[src/rtl/noc_pkg.sv]
// -----------------------------------------------------------------------------
// noc_pkg
// Shared NoC constants and types for the leaf uplink path.
//   - flit field positions (destination group / destination leaf)
//   - NUM_NODES, flit typedef, head classification helper
// No ports (package).
// -----------------------------------------------------------------------------
package noc_pkg;

    localparam int unsigned NUM_NODES     = 4;
    localparam int unsigned FLIT_W        = 16;

    localparam int unsigned DEST_GRP_MSB  = 15;
    localparam int unsigned DEST_GRP_LSB  = 12;
    localparam int unsigned DEST_LEAF_MSB = 11;
    localparam int unsigned DEST_LEAF_LSB = 10;

    typedef logic [FLIT_W-1:0] flit_t;

    typedef enum logic {
        CLS_UP    = 1'b0,
        CLS_LOCAL = 1'b1
    } flit_class_e;

    // A flit addressed to our own group and leaf is turned back locally.
    function automatic flit_class_e flit_class(
        input flit_t      f,
        input logic [3:0] grp,
        input logic [1:0] leaf
    );
        if (f[DEST_GRP_MSB:DEST_GRP_LSB] == grp &&
            f[DEST_LEAF_MSB:DEST_LEAF_LSB] == leaf)
            return CLS_LOCAL;
        return CLS_UP;
    endfunction

endpackage

[src/rtl/noc_sync_fifo.sv]
// -----------------------------------------------------------------------------
// noc_sync_fifo
// Single-clock FIFO with extra-MSB pointers; full/empty are derived from the
// registered pointers only, so push acceptance never depends on this cycle's pop.
// Ports:
//   clk, reset     clock, asynchronous active-high reset (empties the FIFO)
//   push,push_data write request / data (ignored while full)
//   pop            read request (ignored while empty)
//   full, empty    status
//   head_data      entry at the read pointer (valid when !empty)
// -----------------------------------------------------------------------------
module noc_sync_fifo #(
    parameter int unsigned DWIDTH     = 16,
    parameter int unsigned FIFO_DEPTH = 8
) (
    input  logic              clk,
    input  logic              reset,
    input  logic              push,
    input  logic [DWIDTH-1:0] push_data,
    input  logic              pop,
    output logic              full,
    output logic              empty,
    output logic [DWIDTH-1:0] head_data
);

    localparam int unsigned AW = $clog2(FIFO_DEPTH);

    logic [AW:0]       r_wr_ptr;
    logic [AW:0]       r_rd_ptr;
    logic [DWIDTH-1:0] r_mem [FIFO_DEPTH];
    logic              w_do_push;
    logic              w_do_pop;

    assign full      = (r_wr_ptr[AW] != r_rd_ptr[AW]) &&
                       (r_wr_ptr[AW-1:0] == r_rd_ptr[AW-1:0]);
    assign empty     = (r_wr_ptr == r_rd_ptr);
    assign w_do_push = push && !full;
    assign w_do_pop  = pop && !empty;
    assign head_data = r_mem[r_rd_ptr[AW-1:0]];

    always_ff @(posedge clk or posedge reset) begin
        if (reset) begin
            r_wr_ptr <= '0;
            r_rd_ptr <= '0;
        end else begin
            if (w_do_push) r_wr_ptr <= r_wr_ptr + (AW+1)'(1);
            if (w_do_pop)  r_rd_ptr <= r_rd_ptr + (AW+1)'(1);
        end
    end

    // Storage needs no reset: entries are only observed between the pointers.
    always_ff @(posedge clk) begin
        if (w_do_push) r_mem[r_wr_ptr[AW-1:0]] <= push_data;
    end

endmodule

[src/rtl/leaf_uplink_arbiter.sv]
// -----------------------------------------------------------------------------
// leaf_uplink_arbiter
// Leaf-side injection stage: 4 node ingress FIFOs, a round-robin arbiter and
// two registered outputs (spine uplink, local loopback for own-leaf flits).
// Optional build macro: LEAF_UPLINK_STATS_EN adds saturating grant/stall counters.
// Ports:
//   clk, reset                      clock, asynchronous active-high reset
//   node_in_data/valid/ready        4 node ingress streams (node i at [i*DWIDTH +: DWIDTH])
//   link_ready                      uplink backpressure
//   up_out_data/valid               flit toward spine leaf port
//   loop_out_data/valid/ready       locally addressed flits
//   stat_grants, stat_stall         (LEAF_UPLINK_STATS_EN) per-node grants, uplink stall cycles
// -----------------------------------------------------------------------------
module leaf_uplink_arbiter
    import noc_pkg::*;
#(
    parameter logic [3:0]  GROUP_ID   = 4'b0001,
    parameter logic [1:0]  LEAF_ID    = 2'd0,
    parameter int unsigned DWIDTH     = 16,
    parameter int unsigned FIFO_DEPTH = 8
) (
    input  logic                    clk,
    input  logic                    reset,
    input  logic [4*DWIDTH-1:0]     node_in_data,
    input  logic [3:0]              node_in_valid,
    output logic [3:0]              node_in_ready,
    input  logic                    link_ready,
    output logic [DWIDTH-1:0]       up_out_data,
    output logic                    up_out_valid,
    output logic [DWIDTH-1:0]       loop_out_data,
    output logic                    loop_out_valid,
    input  logic                    loop_out_ready
`ifdef LEAF_UPLINK_STATS_EN
    ,
    output logic [4*16-1:0]         stat_grants,
    output logic [15:0]             stat_stall
`endif
);

    logic [NUM_NODES-1:0] w_full;
    logic [NUM_NODES-1:0] w_empty;
    logic [NUM_NODES-1:0] w_push;
    logic [NUM_NODES-1:0] w_pop;
    logic [NUM_NODES-1:0] w_local;
    logic [NUM_NODES-1:0] w_elig;
    flit_t                w_head [NUM_NODES];

    logic                 w_up_free;
    logic                 w_loop_free;
    logic                 w_gnt_valid;
    logic [1:0]           w_gnt_idx;

    logic [1:0]           r_ptr;
    logic [DWIDTH-1:0]    r_up_data;
    logic                 r_up_valid;
    logic [DWIDTH-1:0]    r_loop_data;
    logic                 r_loop_valid;

    assign node_in_ready = ~w_full;
    assign w_up_free     = !r_up_valid   || link_ready;
    assign w_loop_free   = !r_loop_valid || loop_out_ready;

    for (genvar g = 0; g < NUM_NODES; g++) begin : g_node
        assign w_push[g] = node_in_valid[g] && !w_full[g];
        assign w_pop[g]  = w_gnt_valid && (w_gnt_idx == 2'(g));

        noc_sync_fifo #(
            .DWIDTH     (DWIDTH),
            .FIFO_DEPTH (FIFO_DEPTH)
        ) u_fifo (
            .clk       (clk),
            .reset     (reset),
            .push      (w_push[g]),
            .push_data (node_in_data[g*DWIDTH +: DWIDTH]),
            .pop       (w_pop[g]),
            .full      (w_full[g]),
            .empty     (w_empty[g]),
            .head_data (w_head[g])
        );

        assign w_local[g] = (flit_class(w_head[g], GROUP_ID, LEAF_ID) == CLS_LOCAL);
        // Eligibility looks only at the output this head needs, so a stuck
        // loopback never blocks other nodes' uplink traffic.
        assign w_elig[g]  = !w_empty[g] && (w_local[g] ? w_loop_free : w_up_free);
    end

    always_comb begin
        logic [1:0] w_idx;
        w_gnt_valid = 1'b0;
        w_gnt_idx   = r_ptr;
        w_idx       = r_ptr;
        for (int unsigned k = 0; k < NUM_NODES; k++) begin
            w_idx = r_ptr + k[1:0];
            if (!w_gnt_valid && w_elig[w_idx]) begin
                w_gnt_valid = 1'b1;
                w_gnt_idx   = w_idx;
            end
        end
    end

    always_ff @(posedge clk or posedge reset) begin
        if (reset) begin
            r_ptr        <= '0;
            r_up_data    <= '0;
            r_up_valid   <= 1'b0;
            r_loop_data  <= '0;
            r_loop_valid <= 1'b0;
        end else begin
            if (w_gnt_valid) r_ptr <= w_gnt_idx + 2'd1;

            if (w_gnt_valid && !w_local[w_gnt_idx]) begin
                r_up_data  <= w_head[w_gnt_idx];
                r_up_valid <= 1'b1;
            end else if (link_ready) begin
                r_up_valid <= 1'b0;
            end

            if (w_gnt_valid && w_local[w_gnt_idx]) begin
                r_loop_data  <= w_head[w_gnt_idx];
                r_loop_valid <= 1'b1;
            end else if (loop_out_ready) begin
                r_loop_valid <= 1'b0;
            end
        end
    end

    assign up_out_data    = r_up_data;
    assign up_out_valid   = r_up_valid;
    assign loop_out_data  = r_loop_data;
    assign loop_out_valid = r_loop_valid;

`ifdef LEAF_UPLINK_STATS_EN
    logic [15:0] r_stat_grants [NUM_NODES];
    logic [15:0] r_stat_stall;

    always_ff @(posedge clk or posedge reset) begin
        if (reset) begin
            for (int unsigned i = 0; i < NUM_NODES; i++) r_stat_grants[i] <= '0;
            r_stat_stall <= '0;
        end else begin
            for (int unsigned i = 0; i < NUM_NODES; i++) begin
                if (w_pop[i] && r_stat_grants[i] != '1)
                    r_stat_grants[i] <= r_stat_grants[i] + 16'd1;
            end
            if (r_up_valid && !link_ready && r_stat_stall != '1)
                r_stat_stall <= r_stat_stall + 16'd1;
        end
    end

    for (genvar g = 0; g < NUM_NODES; g++) begin : g_stat
        assign stat_grants[g*16 +: 16] = r_stat_grants[g];
    end
    assign stat_stall = r_stat_stall;
`endif

endmodule

[config.mk]
export PLATFORM = ihp-sg13g2
export DESIGN_NAME = leaf_uplink_arbiter
export DESIGN_NICKNAME = d
export VERILOG_FILES = /design/src/rtl/noc_pkg.sv /design/src/rtl/noc_sync_fifo.sv /design/src/rtl/leaf_uplink_arbiter.sv
export SDC_FILE = /design/constraint.sdc
export NUM_CORES = 1
export LEC_CHECK = 0
export ABC_AREA = 1
export BUFFER_PORTS_ARGS = -buffer_cell sg13g2_buf_2
export CAP_MARGIN = 20
export CORE_UTILIZATION = 37
export DETAILED_ROUTE_END_ITERATION = 10
export PLACE_DENSITY_LB_ADDON = 0.25
export SYNTH_ARGS = -nofsm -noshare
export SYNTH_HDL_FRONTEND = slang
export SYNTH_HIERARCHICAL = 1
export SYNTH_SLANG_ARGS = --single-unit
[constraint.sdc]
create_clock -name clk -period 4.8 [get_ports clk]
set_input_delay 0.24 -clock clk [delete_from_list [all_inputs] [get_ports clk]]
set_output_delay 0.24 -clock clk [all_outputs]
set_load 0.005 [all_outputs]
; After elaboration in Yosys (flattened, before gate mapping)
; Memories as Yosys holds them, arrays and structs flattened.
; Cells that the tools add are included.
[totals]
ff_bits = 68
n_memories = 4
elab_cells = 160
mem_bits_rw = 512
output_inout_bits = 38
[memory_table]
columns = memory, words, width, rd, rd_ports_with_merged_regs, write_ports, line_no
row1 = g_node[0].u_fifo.r_mem, 8, 16, 1, 0, 1, noc_sync_fifo.sv:30  ; logic [DWIDTH-1:0] r_mem [FIFO_DEPTH];
row2 = g_node[1].u_fifo.r_mem, 8, 16, 1, 0, 1, noc_sync_fifo.sv:30
row3 = g_node[2].u_fifo.r_mem, 8, 16, 1, 0, 1, noc_sync_fifo.sv:30
row4 = g_node[3].u_fifo.r_mem, 8, 16, 1, 0, 1, noc_sync_fifo.sv:30
[op_classes]
n_bitwise = 2
addsub = 12
n_reduce_logical = 56
n_mux = 48
n_eq_ne = 19
magnitude_cmp = 6
[op_table]
columns = cell, count
row1 = $mux 1, 37
row2 = $logic_and 1x1->1, 33
row3 = $add 4x1->4 const B, 8
row4 = $bmux 16 s2, 1
row5 = $mux 16, 2
row6 = $eq 4x1->1 const B, 4
row7 = $eq 4x4->1, 4
row8 = $lt 2x3->1 const B, 5
row9 = $logic_not 1->1, 14
row10 = $eq 3x3->1, 4
row11 = $bmux 1 s2, 5
row12 = $logic_not 2->1, 5
row13 = $mux 2, 3
row14 = $add 2x1->2 const B, 2
row15 = $add 2x2->2 const B, 2
row16 = $eq 2x2->1 const B, 2
row17 = $ne 1x1->1, 4
row18 = $not 4->4, 1
row19 = $reduce_bool 2->1, 2
row20 = $ge 3x3->1 const B, 1
row21 = $not 2->3, 1
row22 = $eq 2x1->1 const B, 1
row23 = $logic_or 1x1->1, 2

; Depth between registers and ports, before layout
; Gate-level depths: netlist (run 1).
; An unclocked memory read counts as a cell.
[logic_depth]
depth_word = 24
ltp_mapped = 28
ltp_nobuf = 26

; Hierarchy
; Netlist (run 1), hierarchy kept.
[modules_own_cells]
columns = module, cells_each, area_each_um2, instances
row1 = noc_sync_fifo at g_node[0].u_fifo ..., 785, 12487.8, 2
row2 = noc_sync_fifo at g_node[2].u_fifo ..., 777, 12482.5, 2
row3 = leaf_uplink_arbiter, 345, 4385.2, 1

; Least setup slack after synthesis (run 1)
; Ideal clock, no wire load.
[synth_path]
kind = register -> register
from = register g_node[1].u_fifo.r_rd_ptr[1]
to = register g_node[3].u_fifo.r_rd_ptr[2]
t_required_ns = 4.673
path_stages_with_launch = 27
t_arrival_ns = 2.493
setup_ns = 0.127
setup_slack_ns = 2.180
synth_period_minus_slack_ns = 2.620
path_cell_list = dfrbpq_1 buf_2 inv_1 buf_2 buf_1 nand3_1 a22oi_1 inv_2 nor2_2 nand3_1 nor2b_2 nor2b_1 nand3_1 nand2_2 nand2_2 nand2_2 nor3_2 nand2b_2 nand2_2 nand2_1 nand2_1 nand2_1 buf_1 nor2_1 nand2_1 nor2_1 xnor2_1
[synth_rtl]
columns = element, line_no
row1 = start: declaration, noc_sync_fifo.sv:29  ; logic [AW:0] r_rd_ptr;
row2 = start signal: assignment, noc_sync_fifo.sv:47  ; if (w_do_pop) r_rd_ptr <= r_rd_ptr + (AW+1)'(1);
row3 = end signal: assignment, noc_sync_fifo.sv:47
row4 = end: declaration, noc_sync_fifo.sv:29

==> results_tabular.tex, run 1 <==
\begin{tabular}{lr}
\hline
Metric & Value \\
\hline
\multicolumn{2}{l}{\textbf{Yosys}} \\
Yosys top cell by area & sg13g2\_dfrbpq\_1 \\
Gate count after technology mapping & around 3500 \\
Top cell type's share of synthesized area & 52.30\% \\
Post-synthesis cell area & 54330 um\^{}2 \\
Sequential cell area fraction in the yosys report & approximately 52\% \\
Post-Synthesis Mean Instance Area & between 15 and 20 um\^{}2 \\
Top cells by area in the synthesized netlist & sg13g2\_dfrbpq\_1, sg13g2\_nand2\_1, sg13g2\_nand3\_1 \\
FF+latch count, synth & between 500 and 600 \\
Count of unique library cells instantiated by Yosys & 31 \\
Yosys Warn Count & 7 \\
\multicolumn{2}{l}{\textbf{Drt}} \\
Routed Wire Length & around 120 mm \\
Average via count per standard cell & 5.836 \\
Iteration-0 DRC count of the detailed router & around 1300 \\
Iteration count of the initial detailed-routing pass & 4 \\
DRC Markers & 0 \\
Vias & roughly 24000 \\
Mean routed wirelength per cell & $\sim$29 um \\
Number of nets still failing antenna checks after routing & 0 \\
\multicolumn{2}{l}{\textbf{Final layout}} \\
Final cell count without fillers & between 4000 and 5000 \\
Number of filler cells placed in the layout & between 8000 and 9000 \\
Number of inserted diodes & 0 \\
Nets & around 4200 \\
Layout cell share with drive strength beyond 1 & under 10\% \\
Layout-stage area growth over the synthesis result & 14.22\% \\
\multicolumn{2}{l}{\textbf{Clock tree}} \\
CTS buffer count & 90 \\
Master cell of the clock root buffer & sg13g2\_buf\_16 \\
Post-cts hold buffer count & 0 \\
Clock transition at the registers of the reported paths & 0.03 ns \\
Post-CTS Repair Setup Buffers & 0 \\
Total clock sinks & 580 \\
TritonCTS clock tree & done \\
Buffer levels on the longest clock path & 3 \\
CTS H-Tree Depth & 4 \\
Skew-Pair Late Insertion Delay & between 0.3 and 0.4 ns \\
Total of cells resized after clock tree synthesis & 0 \\
\multicolumn{2}{l}{\textbf{STA}} \\
RSZ-0062 raised after global routing & no \\
Summed negative setup slack over all endpoints & 0 ns \\
Measured slew at the worst slew-check pin & between 0.7 and 0.8 ns \\
Slew Viols, Final & 0 \\
Clock tree skew after final layout & between 0.01 and 0.015 ns \\
Pins over their fanout limit & 1 \\
Period Utilization, post-route & about three quarters \\
Final hold slack & approximately 0.12 ns \\
Rel. slew slack & between 70 and 80\% \\
Achievable clock frequency & 273.1 MHz \\
Endpoints failing setup & 0 \\
Clock period minus worst slack & about 3.7 ns \\
Final hold vios & 0 \\
Final worst slack & roughly 1.1 ns \\
\multicolumn{2}{l}{\textbf{Floorplanning}} \\
Die area & 174900 um\^{}2 \\
Effective utilization at floorplan & approximately 37\% \\
Die Y & between 400 and 500 um \\
Site row count & 101 \\
Die width & approximately 420 um \\
Ports & 110 \\
Taps Inserted & 0 \\
Core region area & between 100000 and 150000 um\^{}2 \\
\multicolumn{2}{l}{\textbf{GRT}} \\
Largest net degree at the start of global routing & 17 \\
Wire length of the first global-routing pass & roughly 180 mm \\
Total global routing overflow & 0 \\
Overall global routing resource usage & 8.716\% \\
Antenna violations before repair & 0 \\
Vias in the first global route & $\sim$25000 \\
\multicolumn{2}{l}{\textbf{Worst setup path}} \\
CP most frequent cell & sg13g2\_nand2\_2 \\
Required time of the worst setup path & 5.02 ns \\
Critical path class & flop to flop \\
Category of the worst setup path launch point & flop \\
Nature of the critical path endpoint & flop \\
Maximum cell stage delay along the critical path & 0.29 ns \\
Crit path max-delay cell type & sg13g2\_a22oi\_1 \\
Largest fanout on the critical path & 8 \\
Critical path data arrival time & approximately 3.9 ns \\
\multicolumn{2}{l}{\textbf{Pwr}} \\
Maximum ir drop on the vdd rail & about 9.2 mV \\
Fraction of power spent switching nets & a little under a third \\
Power share of the sequential group & between 40 and 50\% \\
Cell Int Power & 15.04 mW \\
Leakage Power & about 5600 nW \\
Power Density & approximately 350 nW/um\^{}2 \\
Switch Pwr & roughly 6.9 mW \\
Relative contribution of combinational cells to total power & $\sim$32\% \\
Clock power share & 20.2\% \\
\multicolumn{2}{l}{\textbf{Placement}} \\
IO Port Bufs & $\sim$110 \\
Estimated wirelength of the detail-placed design & $\sim$94 mm \\
Placed Instances & 4072 \\
RD Place Congestion & 0.4834 \\
Worst Setup Slack post-DPL & 1.192 ns \\
\multicolumn{2}{l}{\textbf{Min path}} \\
Class of the tightest hold or removal check & input port to flop \\
\multicolumn{2}{l}{\textbf{Run}} \\
Max-cap violations & 0 \\
\multicolumn{2}{l}{\textbf{Status}} \\
Violations in the final reports & fanout limit \\
Run status & complete, but fails checks \\
\hline
\end{tabular}
cell usage after synthesis:
| library cell | count |
|---|---|
| sg13g2_inv_1 | 168 |
| sg13g2_nand2b_2 | 1 |
| sg13g2_nand3_1 | 474 |
| sg13g2_a221oi_1 | 98 |
| sg13g2_dfrbpq_1 | 580 |
| sg13g2_tiehi | 4 |
| sg13g2_xnor2_1 | 34 |
| sg13g2_a22oi_1 | 72 |
| sg13g2_xor2_1 | 12 |
| sg13g2_a21o_1 | 18 |
| sg13g2_nor3_2 | 6 |
| sg13g2_nand4_1 | 24 |
| sg13g2_nor2_1 | 62 |
| sg13g2_nor2b_1 | 44 |
| sg13g2_nand2b_1 | 111 |
| sg13g2_buf_2 | 31 |
| sg13g2_a21oi_1 | 109 |
| sg13g2_nor2b_2 | 2 |
| sg13g2_buf_8 | 35 |
| sg13g2_buf_4 | 87 |
| sg13g2_nand2_2 | 59 |
| sg13g2_buf_1 | 172 |
| sg13g2_nand2_1 | 1010 |
| sg13g2_nor4_1 | 4 |
| sg13g2_o21ai_1 | 173 |
| sg13g2_nor3_1 | 10 |
| sg13g2_inv_2 | 3 |
| sg13g2_and2_1 | 4 |
| sg13g2_and3_1 | 4 |
| sg13g2_mux2_1 | 40 |
| sg13g2_nor2_2 | 18 |
state kept, by name, indices dropped and copies added (netlist names):
signal / count
g_node.u_fifo/r_mem: 512
g_node.u_fifo/r_rd_ptr: 16
g_node.u_fifo/r_wr_ptr: 16
loop_out_data: 16
up_out_data: 16
r_ptr: 2
loop_out_valid: 1
up_out_valid: 1
worst max-delay path, delay by kind of cell (launching register included):
family | cells | cell delay (ns)
AOI/OAI and AO/OA | 2 | 0.43
buffers and inverters | 5 | 0.98
DFF | 1 | 0.24
and+or+nand+nor | 21 | 1.87
cells by family after synthesis:
logic type,Yosys count,synth area share (%)
AOI/OAI and AO/OA,470,9.186
and+or+nand+nor,1833,27.51
DFF,580,52.30
other,4,0.05344
buffers and inverters,496,8.383
muxes,40,1.336
xor gates and xnor gates,46,1.229
metal layers:
layer   global-route usage (%)  up-vias  routed length, um
Metal1                       -    12825                  -
Metal2                   20.17    11092              60030
Metal3                   15.07      412              57020
Metal4                 0.02846        7               2776
Metal5                       0        -                 76
worst paths after layout:
kind / from / endpoint / slack, ns / cells past startpoint
setup / recovery: g_node[0].u_fifo/r_rd_ptr[1] / loop_out_data[9] / 1.14 / 28
hold reg to reg: loop_out_data[14] / loop_out_data[14] / 0.27 / 1
hold / removal: node_in_data[8] / g_node[0].u_fifo/r_mem[4][8] / 0.12 / 3
setup reg to reg: g_node[0].u_fifo/r_rd_ptr[1] / loop_out_data[9] / 1.14 / 28
max in group asynchronous: reset / up_out_valid / 3.87 / 4
min in group asynchronous: reset / r_ptr[1] / 0.35 / 2
cell type report:
type / count / area [um^2] / area share, %
Clock inverter: 1 / 10.89 / 0.01754
Inverter: 171 / 936.2 / 1.509
Multi-Input combinational cell: 2389 / 21330 / 34.38
Sequential cell: 580 / 28410 / 45.79
Tie cell: 512 / 3716 / 5.988
Clock buffer: 97 / 4400 / 7.090
Timing Repair Buffer: 420 / 3246 / 5.231
per-stage QoR:
step           util, %  power, mW  instance area, um^2
2_1_floorplan        -      15.41                58020
3_3_place_gp     39.47      17.48                57640
3_5_place_dp     39.47      17.55                57640
4_1_cts          42.49      22.02                62050
5_1_grt          42.49      23.21                62050
6_report         42.49      21.97                62050
power groups by stage:
stage | Sequential [mW] | Clock (mW) | Combinational (mW)
global route | 10.6 | 4.65 | 7.92
floorplan | 10.1 | 0 | 5.31
finish | 10.5 | 4.44 | 7.06
detailed placement | 10.5 | 0 | 7.02
global placement | 10.5 | 0 | 6.96
CTS | 10.5 | 4.48 | 7.06
cell usage in the layout (no fill, tap or decap), drive strengths merged, types with 72 or more instances in the layout:
cell	instances
nand3	474
dfrbpq	580
tiehi	512
a22oi	72
inv	172
o21ai	173
a221oi	98
nand2	1069
nor2	80
a21oi	109
nand2b	112
buf	517
Note: power is estimated with default switching activity, not from simulation.
==> inputs of run 2 (changes only) <==
==> constraint.sdc (replaced) <==
create_clock -name clk -period 3.3 [get_ports clk]
set_input_delay 0.165 -clock clk [delete_from_list [all_inputs] [get_ports clk]]
set_output_delay 0.165 -clock clk [all_outputs]
set_load 0.005 [all_outputs]
==> results_tabular.tex, run 2 (synthesis results as in run 1) <==
\begin{tabular}{lr}
\hline
Metric & Value \\
\hline
\multicolumn{2}{l}{\textbf{Worst setup path}} \\
Crit path max-delay cell type & sg13g2\_dfrbpq\_1 \\
Flop2flop setup slack & 0.22 ns (-0.92 ns) \\
Critical path class & flop to flop \\
Largest fanout on the critical path & 8 (unchanged) \\
Required time of the worst setup path & 3.51 ns (-1.51 ns) \\
Maximum cell stage delay along the critical path & 0.27 ns (-0.02 ns) \\
Nature of the critical path endpoint & flop \\
R2r endpoint & up\_out\_data[1] \\
R2r startpoint & g\_node[1].u\_fifo/r\_rd\_ptr[0] \\
CP most frequent cell & sg13g2\_nand2\_2 \\
Critical path data arrival time & 3.29 ns (-0.59 ns) \\
Category of the worst setup path launch point & flop \\
Beginning of the critical path & g\_node[1].u\_fifo/r\_rd\_ptr[0] \\
Number of cell instances on the worst register-to-register path & 26 (-7.1\%) \\
\multicolumn{2}{l}{\textbf{Floorplanning}} \\
Ports & 110 (unchanged) \\
Core region area & 146100 um\^{}2 (unchanged) \\
Site row count & 101 (unchanged) \\
Die width & 418.2 um (unchanged) \\
Effective utilization at floorplan & 37.20\% (unchanged) \\
Taps Inserted & 0 (unchanged) \\
Die area & 174900 um\^{}2 (unchanged) \\
Die Y & 418.2 um (unchanged) \\
\multicolumn{2}{l}{\textbf{Clock tree}} \\
Buffer levels on the longest clock path & 3 (unchanged) \\
Clock transition at the registers of the reported paths & 0.02 ns (about the same) \\
Master cell of the clock root buffer & sg13g2\_buf\_16 \\
TritonCTS clock tree & done \\
CTS buffer count & 90 (unchanged) \\
CTS H-Tree Depth & 4 (unchanged) \\
Skew-Pair Late Insertion Delay & 0.35 ns (about the same) \\
Total clock sinks & 580 (unchanged) \\
\multicolumn{2}{l}{\textbf{Drt}} \\
Mean routed wirelength per cell & 28.44 um (-1.1\%) \\
Number of nets still failing antenna checks after routing & 0 (unchanged) \\
Average via count per standard cell & 5.845 (+0.16\%) \\
Routed Wire Length & 121.8 mm (+1.6\%) \\
Iteration count of the initial detailed-routing pass & 4 (unchanged) \\
Iteration-0 DRC count of the detailed router & 1300 (+2.9\%) \\
Vias & 25042 (+2.9\%) \\
DRC Markers & 0 (unchanged) \\
\multicolumn{2}{l}{\textbf{STA}} \\
RSZ-0062 raised after global routing & no \\
Final hold slack & 0.06998 ns (-0.05347 ns) \\
Clock period minus worst slack & 3.081 ns (-0.5810 ns) \\
Clock tree skew after final layout & 0.01006 ns (-0.0002337 ns) \\
Endpoints failing setup & 0 (unchanged) \\
Slew Viols, Final & 0 (unchanged) \\
Final worst slack & 0.2193 ns (-0.9190 ns) \\
Period Utilization, post-route & 93.35\% (+17 points) \\
Summed negative setup slack over all endpoints & 0 ns (unchanged) \\
Measured slew at the worst slew-check pin & 0.6012 ns (-0.1399 ns) \\
Final hold vios & 0 (unchanged) \\
Pins over their fanout limit & 1 (unchanged) \\
Achievable clock frequency & 324.6 MHz (+19\%) \\
Rel. slew slack & 76.02\% (+5.6 points) \\
\multicolumn{2}{l}{\textbf{Placement}} \\
IO Port Bufs & 109 (unchanged) \\
Placed Instances & 4142 (+1.7\%) \\
Worst Setup Slack post-DPL & 0.1938 ns (-0.9986 ns) \\
Estimated wirelength of the detail-placed design & 95.02 mm (+1.5\%) \\
RD Place Congestion & 0.4821 (-0.27\%) \\
Area after detailed placement & 58270 um\^{}2 (+1.1\%) \\
\multicolumn{2}{l}{\textbf{GRT}} \\
Layer carrying the most global-route usage & Metal2 \\
Vias in the first global route & 25395 (+2.2\%) \\
Metal4 track utilization from global routing & 0.1898\% (+0.16 points) \\
Wire length of the first global-routing pass & 182.6 mm (+2.0\%) \\
Antenna violations before repair & 0 (unchanged) \\
Metal2 Use GR & 20.89\% (+0.72 points) \\
Overall global routing resource usage & 8.903\% (+0.19 points) \\
Total global routing overflow & 0 (unchanged) \\
Largest net degree at the start of global routing & 17 (unchanged) \\
GR Metal3 Demand/Resource & 15.04\% (-0.032 points) \\
\multicolumn{2}{l}{\textbf{Min path}} \\
Worst hold path endpoint & g\_node[1].u\_fifo/r\_mem[1][2] \\
Number of stages on the worst hold path & 3 (unchanged) \\
Source of the worst hold timing path & node\_in\_data[18] \\
Class of the tightest hold or removal check & input port to flop \\
\multicolumn{2}{l}{\textbf{Status}} \\
Violations in the final reports & fanout limit \\
Run status & complete, but fails checks \\
\multicolumn{2}{l}{\textbf{Final layout}} \\
Final cell count without fillers & 4284 (+2.7\%) \\
Commonest cells after routing, fill and taps aside & sg13g2\_nand2\_1, sg13g2\_dfrbpq\_1, sg13g2\_tiehi, sg13g2\_nand3\_1, sg13g2\_buf\_1 \\
Final standard cell utilization of the core & 43.42\% (+0.93 points) \\
Nets & 4350 (+2.7\%) \\
Layout cell share with drive strength beyond 1 & 8.077\% (+0.98 points) \\
Largest register FFs & 512 (unchanged) \\
Number of inserted diodes & 0 (unchanged) \\
Leading cell type in the layout, fill and taps excluded & sg13g2\_nand2\_1 \\
Post-route design area & 63420 um\^{}2 (+2.2\%) \\
Layout-stage area growth over the synthesis result & 16.73\% \\
\multicolumn{2}{l}{\textbf{Pwr}} \\
Maximum ir drop on the vdd rail & 20.52 mV (+120\%) \\
Power Density & 512.7 nW/um\^{}2 (+45\%) \\
Leakage Power & 5485 nW (-1.2\%) \\
Overall power of the completed layout & 32.52 mW (+48\%) \\
\multicolumn{2}{l}{\textbf{Run}} \\
Max-cap violations & 0 (unchanged) \\
\hline
\end{tabular}
[run 2: cell count changes in the layout (fill, tap and decap cells not counted), sizes merged]
cell	change
dlygate4sd3	+42
buf	+72
[run 2: worst max path at each step]
stage                                         endpoint  slack, ns  depth (start not counted)
after floorplan           g_node[3].u_fifo/r_rd_ptr[2]       0.68                         26
after global placement    g_node[3].u_fifo/r_rd_ptr[0]       0.22                         24
after detailed placement              loop_out_data[8]       0.19                         24
after CTS                             loop_out_data[8]       0.15                         24
after global routing                    up_out_data[1]      0.001                         26
final                                   up_out_data[1]       0.22                         26
[run 2: power breakdown]
group	switching, mW	internal, mW
Sequential	1.30	14.0
Clock	2.21	4.27
Combinational	6.77	4.02
[run 2: worst max-delay path, delay by kind of cell (launching register included)]
| family | cells | cell delay, ns |
|---|---|---|
| simple gates | 19 | 1.68 |
| buf+inv | 4 | 0.58 |
| compound gates | 2 | 0.33 |
| flops | 1 | 0.27 |
| xor+xnor | 1 | 0.10 |
[run 2: area by class of cell]
cell class                      count  area (um^2)
Inverter                          171        943.5
Sequential cell                   580        28420
Timing Repair Buffer              534         4583
Fill cell                        8891        82640
Clock inverter                      1        10.89
Tie cell                          512         3716
Multi-Input combinational cell   2389        21350
Clock buffer                       97         4400
[run 2: layer usage]
layer | share of wire, % | wire (um)
Metal4 | 3.0 | 3690
Metal2 | 50 | 61210
Metal5 | 0.085 | 104
Metal3 | 47 | 56810
[run 2: what timing repair did]
item                                    4_1_cts  5_1_grt
hold endpoints to repair                    142        4
setup buffers                                 0        2
gates resized for setup                       0       14
endpoints found under the setup margin        0       49
hold buffers                                 38        4
==> inputs of run 3 (changes only) <==
==> constraint.sdc (replaced) <==
create_clock -name clk -period 3.3 [get_ports clk]
set_input_delay 0.66 -clock clk [delete_from_list [all_inputs] [get_ports clk]]
set_output_delay 0.66 -clock clk [all_outputs]
set_load 0.005 [all_outputs]
==> results_tabular.tex, run 3 (synthesis results as in run 1) <==
\begin{tabular}{lr}
\hline
Metric & Value \\
\hline
\multicolumn{2}{l}{\textbf{Final layout}} \\
Largest register FFs & 512 (unchanged) \\
Final standard cell utilization of the core & 43.03\% (-0.39 points) \\
Layout-stage area growth over the synthesis result & 15.69\% \\
Nets & 4309 (-0.94\%) \\
Leading cell type in the layout, fill and taps excluded & sg13g2\_nand2\_1 \\
Number of filler cells placed in the layout & 8969 (+0.88\%) \\
Number of inserted diodes & 0 (unchanged) \\
Commonest cells after routing, fill and taps aside & sg13g2\_nand2\_1, sg13g2\_dfrbpq\_1, sg13g2\_tiehi, sg13g2\_nand3\_1, sg13g2\_buf\_1 \\
Layout cell share with drive strength beyond 1 & 8.437\% (+0.36 points) \\
\multicolumn{2}{l}{\textbf{Floorplanning}} \\
Die width & 418.2 um (unchanged) \\
Core region area & 146100 um\^{}2 (unchanged) \\
Die Y & 418.2 um (unchanged) \\
Taps Inserted & 0 (unchanged) \\
Site row count & 101 (unchanged) \\
Ports & 110 (unchanged) \\
Effective utilization at floorplan & 37.20\% (unchanged) \\
Die area & 174900 um\^{}2 (unchanged) \\
\multicolumn{2}{l}{\textbf{STA}} \\
Clock period minus worst slack & 3.025 ns (-0.05533 ns) \\
Slew Viols, Final & 0 (unchanged) \\
Pins over their fanout limit & 1 (unchanged) \\
Rel. slew slack & 74.49\% (-1.5 points) \\
RSZ-0062 raised after global routing & no \\
Measured slew at the worst slew-check pin & 0.6397 ns (+0.03853 ns) \\
Endpoints failing setup & 0 (unchanged) \\
Achievable clock frequency & 330.5 MHz (+1.8\%) \\
Summed negative setup slack over all endpoints & 0 ns (unchanged) \\
Final hold vios & 0 (unchanged) \\
Clock tree skew after final layout & 0.01491 ns (+0.004850 ns) \\
Period Utilization, post-route & 91.68\% (-1.7 points) \\
Final worst slack & 0.2746 ns (+0.05533 ns) \\
\multicolumn{2}{l}{\textbf{Worst setup path}} \\
Category of the worst setup path launch point & flop \\
Flop2flop setup slack & 0.27 ns (+0.06 ns) \\
CP most frequent cell & sg13g2\_nand2\_2 \\
R2r endpoint & up\_out\_data[6] \\
Critical path destination & up\_out\_data[6] \\
Largest fanout on the critical path & 8 (unchanged) \\
Maximum cell stage delay along the critical path & 0.26 ns (about the same) \\
Nature of the critical path endpoint & flop \\
Gate family responsible for the most delay along the worst path & simple AND/OR/NAND/NOR gates \\
Critical path data arrival time & 3.25 ns (-0.04 ns) \\
Critical path class & flop to flop \\
R2r startpoint & g\_node[0].u\_fifo/r\_rd\_ptr[0] \\
Number of cell instances on the worst register-to-register path & 26 (unchanged) \\
Crit path max-delay cell type & sg13g2\_dfrbpq\_1 \\
Beginning of the critical path & g\_node[0].u\_fifo/r\_rd\_ptr[0] \\
WP buf/inv & 5 (+1) \\
Worst path depth & 26 (unchanged) \\
Required time of the worst setup path & 3.52 ns (about the same) \\
\multicolumn{2}{l}{\textbf{Pwr}} \\
Fraction of power spent switching nets & 31.49\% (-0.11 points) \\
Leakage Power & 5498 nW (+0.23\%) \\
Power share of the sequential group & 46.7\% (-0.2 points) \\
Relative contribution of combinational cells to total power & 33.4\% (+0.2 points) \\
Cell Int Power & 22.31 mW (+0.34\%) \\
Maximum ir drop on the vdd rail & 32.37 mV (+58\%) \\
Power Density & 518.2 nW/um\^{}2 (+1.1\%) \\
Switch Pwr & 10.26 mW (-0.19\%) \\
Clock power share & 19.9\% (about the same) \\
\multicolumn{2}{l}{\textbf{Clock tree}} \\
CTS buffer count & 90 (unchanged) \\
Master cell of the clock root buffer & sg13g2\_buf\_16 \\
TritonCTS clock tree & done \\
CTS H-Tree Depth & 4 (unchanged) \\
Clock transition at the registers of the reported paths & 0.02 ns (about the same) \\
Buffer levels on the longest clock path & 3 (unchanged) \\
Total clock sinks & 580 (unchanged) \\
Skew-Pair Late Insertion Delay & 0.35 ns (about the same) \\
\multicolumn{2}{l}{\textbf{Drt}} \\
Detail Route Metal3 WL & 56.85 mm (about the same) \\
Iteration count of the initial detailed-routing pass & 5 (+1) \\
Wire length on Metal2 & 60.06 mm (-1.9\%) \\
Routed Wire Length & 120.2 mm (-1.3\%) \\
Iteration-0 DRC count of the detailed router & 1222 (-6.0\%) \\
DRC Markers & 0 (unchanged) \\
Vias & 24530 (-2.0\%) \\
Uppermost layer routed & Metal5 \\
Average via count per standard cell & 5.781 (-1.1\%) \\
Number of nets still failing antenna checks after routing & 0 (unchanged) \\
Mean routed wirelength per cell & 28.34 um (-0.35\%) \\
Length of routed Metal4 wiring & 3.297 mm (-11\%) \\
\multicolumn{2}{l}{\textbf{GRT}} \\
Wire length of the first global-routing pass & 179.5 mm (-1.7\%) \\
Largest net degree at the start of global routing & 17 (unchanged) \\
Overall global routing resource usage & 8.755\% (-0.15 points) \\
Vias in the first global route & 25089 (-1.2\%) \\
Total global routing overflow & 0 (unchanged) \\
Antenna violations before repair & 0 (unchanged) \\
\multicolumn{2}{l}{\textbf{Placement}} \\
Worst Setup Slack post-DPL & 0.09023 ns (-0.1036 ns) \\
Estimated wirelength of the detail-placed design & 94.31 mm (-0.75\%) \\
IO Port Bufs & 109 (unchanged) \\
RD Place Congestion & 0.4841 (+0.41\%) \\
\multicolumn{2}{l}{\textbf{Status}} \\
Violations in the final reports & fanout limit \\
Run status & complete, but fails checks \\
\multicolumn{2}{l}{\textbf{Run}} \\
Max-cap violations & 0 (unchanged) \\
\multicolumn{2}{l}{\textbf{Min path}} \\
Class of the tightest hold or removal check & flop to flop \\
\hline
\end{tabular}
==> run 3: cell count changes in the layout (fill, tap and decap cells not counted), sizes merged <==
cell / before / now
dlygate4sd3: 42 / 0
buf: 589 / 590
==> run 3: power groups by stage <==
stage               clock (mW)  sequential (mW)  combinational, mW
finish                    6.49             15.2               10.9
global route              6.80             15.5               12.2
CTS                       6.55             15.2               10.8
detailed placement           0             15.3               10.7
global placement             0             15.3               10.6
floorplan                    0             14.7               7.72
==> run 3: metrics by stage <==
| step | hold WS [ns] | area (um^2) | power [mW] | cells |
|---|---|---|---|---|
| after floorplan | 0.2648 | 58020 | 22.41 | 3977 |
| after global placement | 0.2697 | 58290 | 25.91 | 4137 |
| after detailed placement | 0.2718 | 58290 | 26.01 | 4137 |
| after CTS | 0.2800 | 62700 | 32.55 | 4235 |
| after global routing | 0.2863 | 62850 | 34.42 | 4243 |
| final | 0.2804 | 62850 | 32.57 | 4243 |
==> run 3: worst min-delay path by stage <==
stage	slack, ns	endpoint	cells after the start	from
2_1_floorplan	0.26	g_node[0].u_fifo/r_mem[3][4]	2	g_node[0].u_fifo/r_mem[3][4]
3_3_place_gp	0.27	loop_out_data[14]	1	loop_out_data[14]
3_5_place_dp	0.27	loop_out_data[14]	1	loop_out_data[14]
4_1_cts	0.28	loop_out_data[14]	1	loop_out_data[14]
5_1_grt	0.29	loop_out_data[14]	1	loop_out_data[14]
6_report	0.28	loop_out_data[14]	1	loop_out_data[14]
==> run 3: what timing repair did <==
action	CTS	global route
setup endpoints to repair	0	51
hold buffers	0	0
gates resized for setup	0	23
setup buffers	0	8
==> run 3: layer usage <==
layer / vias to the layer above / track usage, %
Metal2: 11160 / 20.04
Metal3: 406 / 15.17
Metal5: - / 0
Metal4: 2 / 0.2087
Metal1: 12962 / -
==> run 3: area by class of cell <==
type	count	area, um^2	area share [%]
clock inverters	1	10.89	0.01732
flip-flops and latches	580	28420	45.21
clock buffers	97	4400	7.000
multi-input cells	2389	21360	33.99
repair buffers	493	4004	6.371
inverters	171	943.5	1.501
tie cells	512	3716	5.912
==> run 3: worst register-to-register path, delay by kind of cell (launching register included) <==
family	cells	stage delay [ns]
simple gates	18	1.34
buf+inv	5	0.78
xor+xnor	1	0.22
flops	1	0.26
compound gates	2	0.31
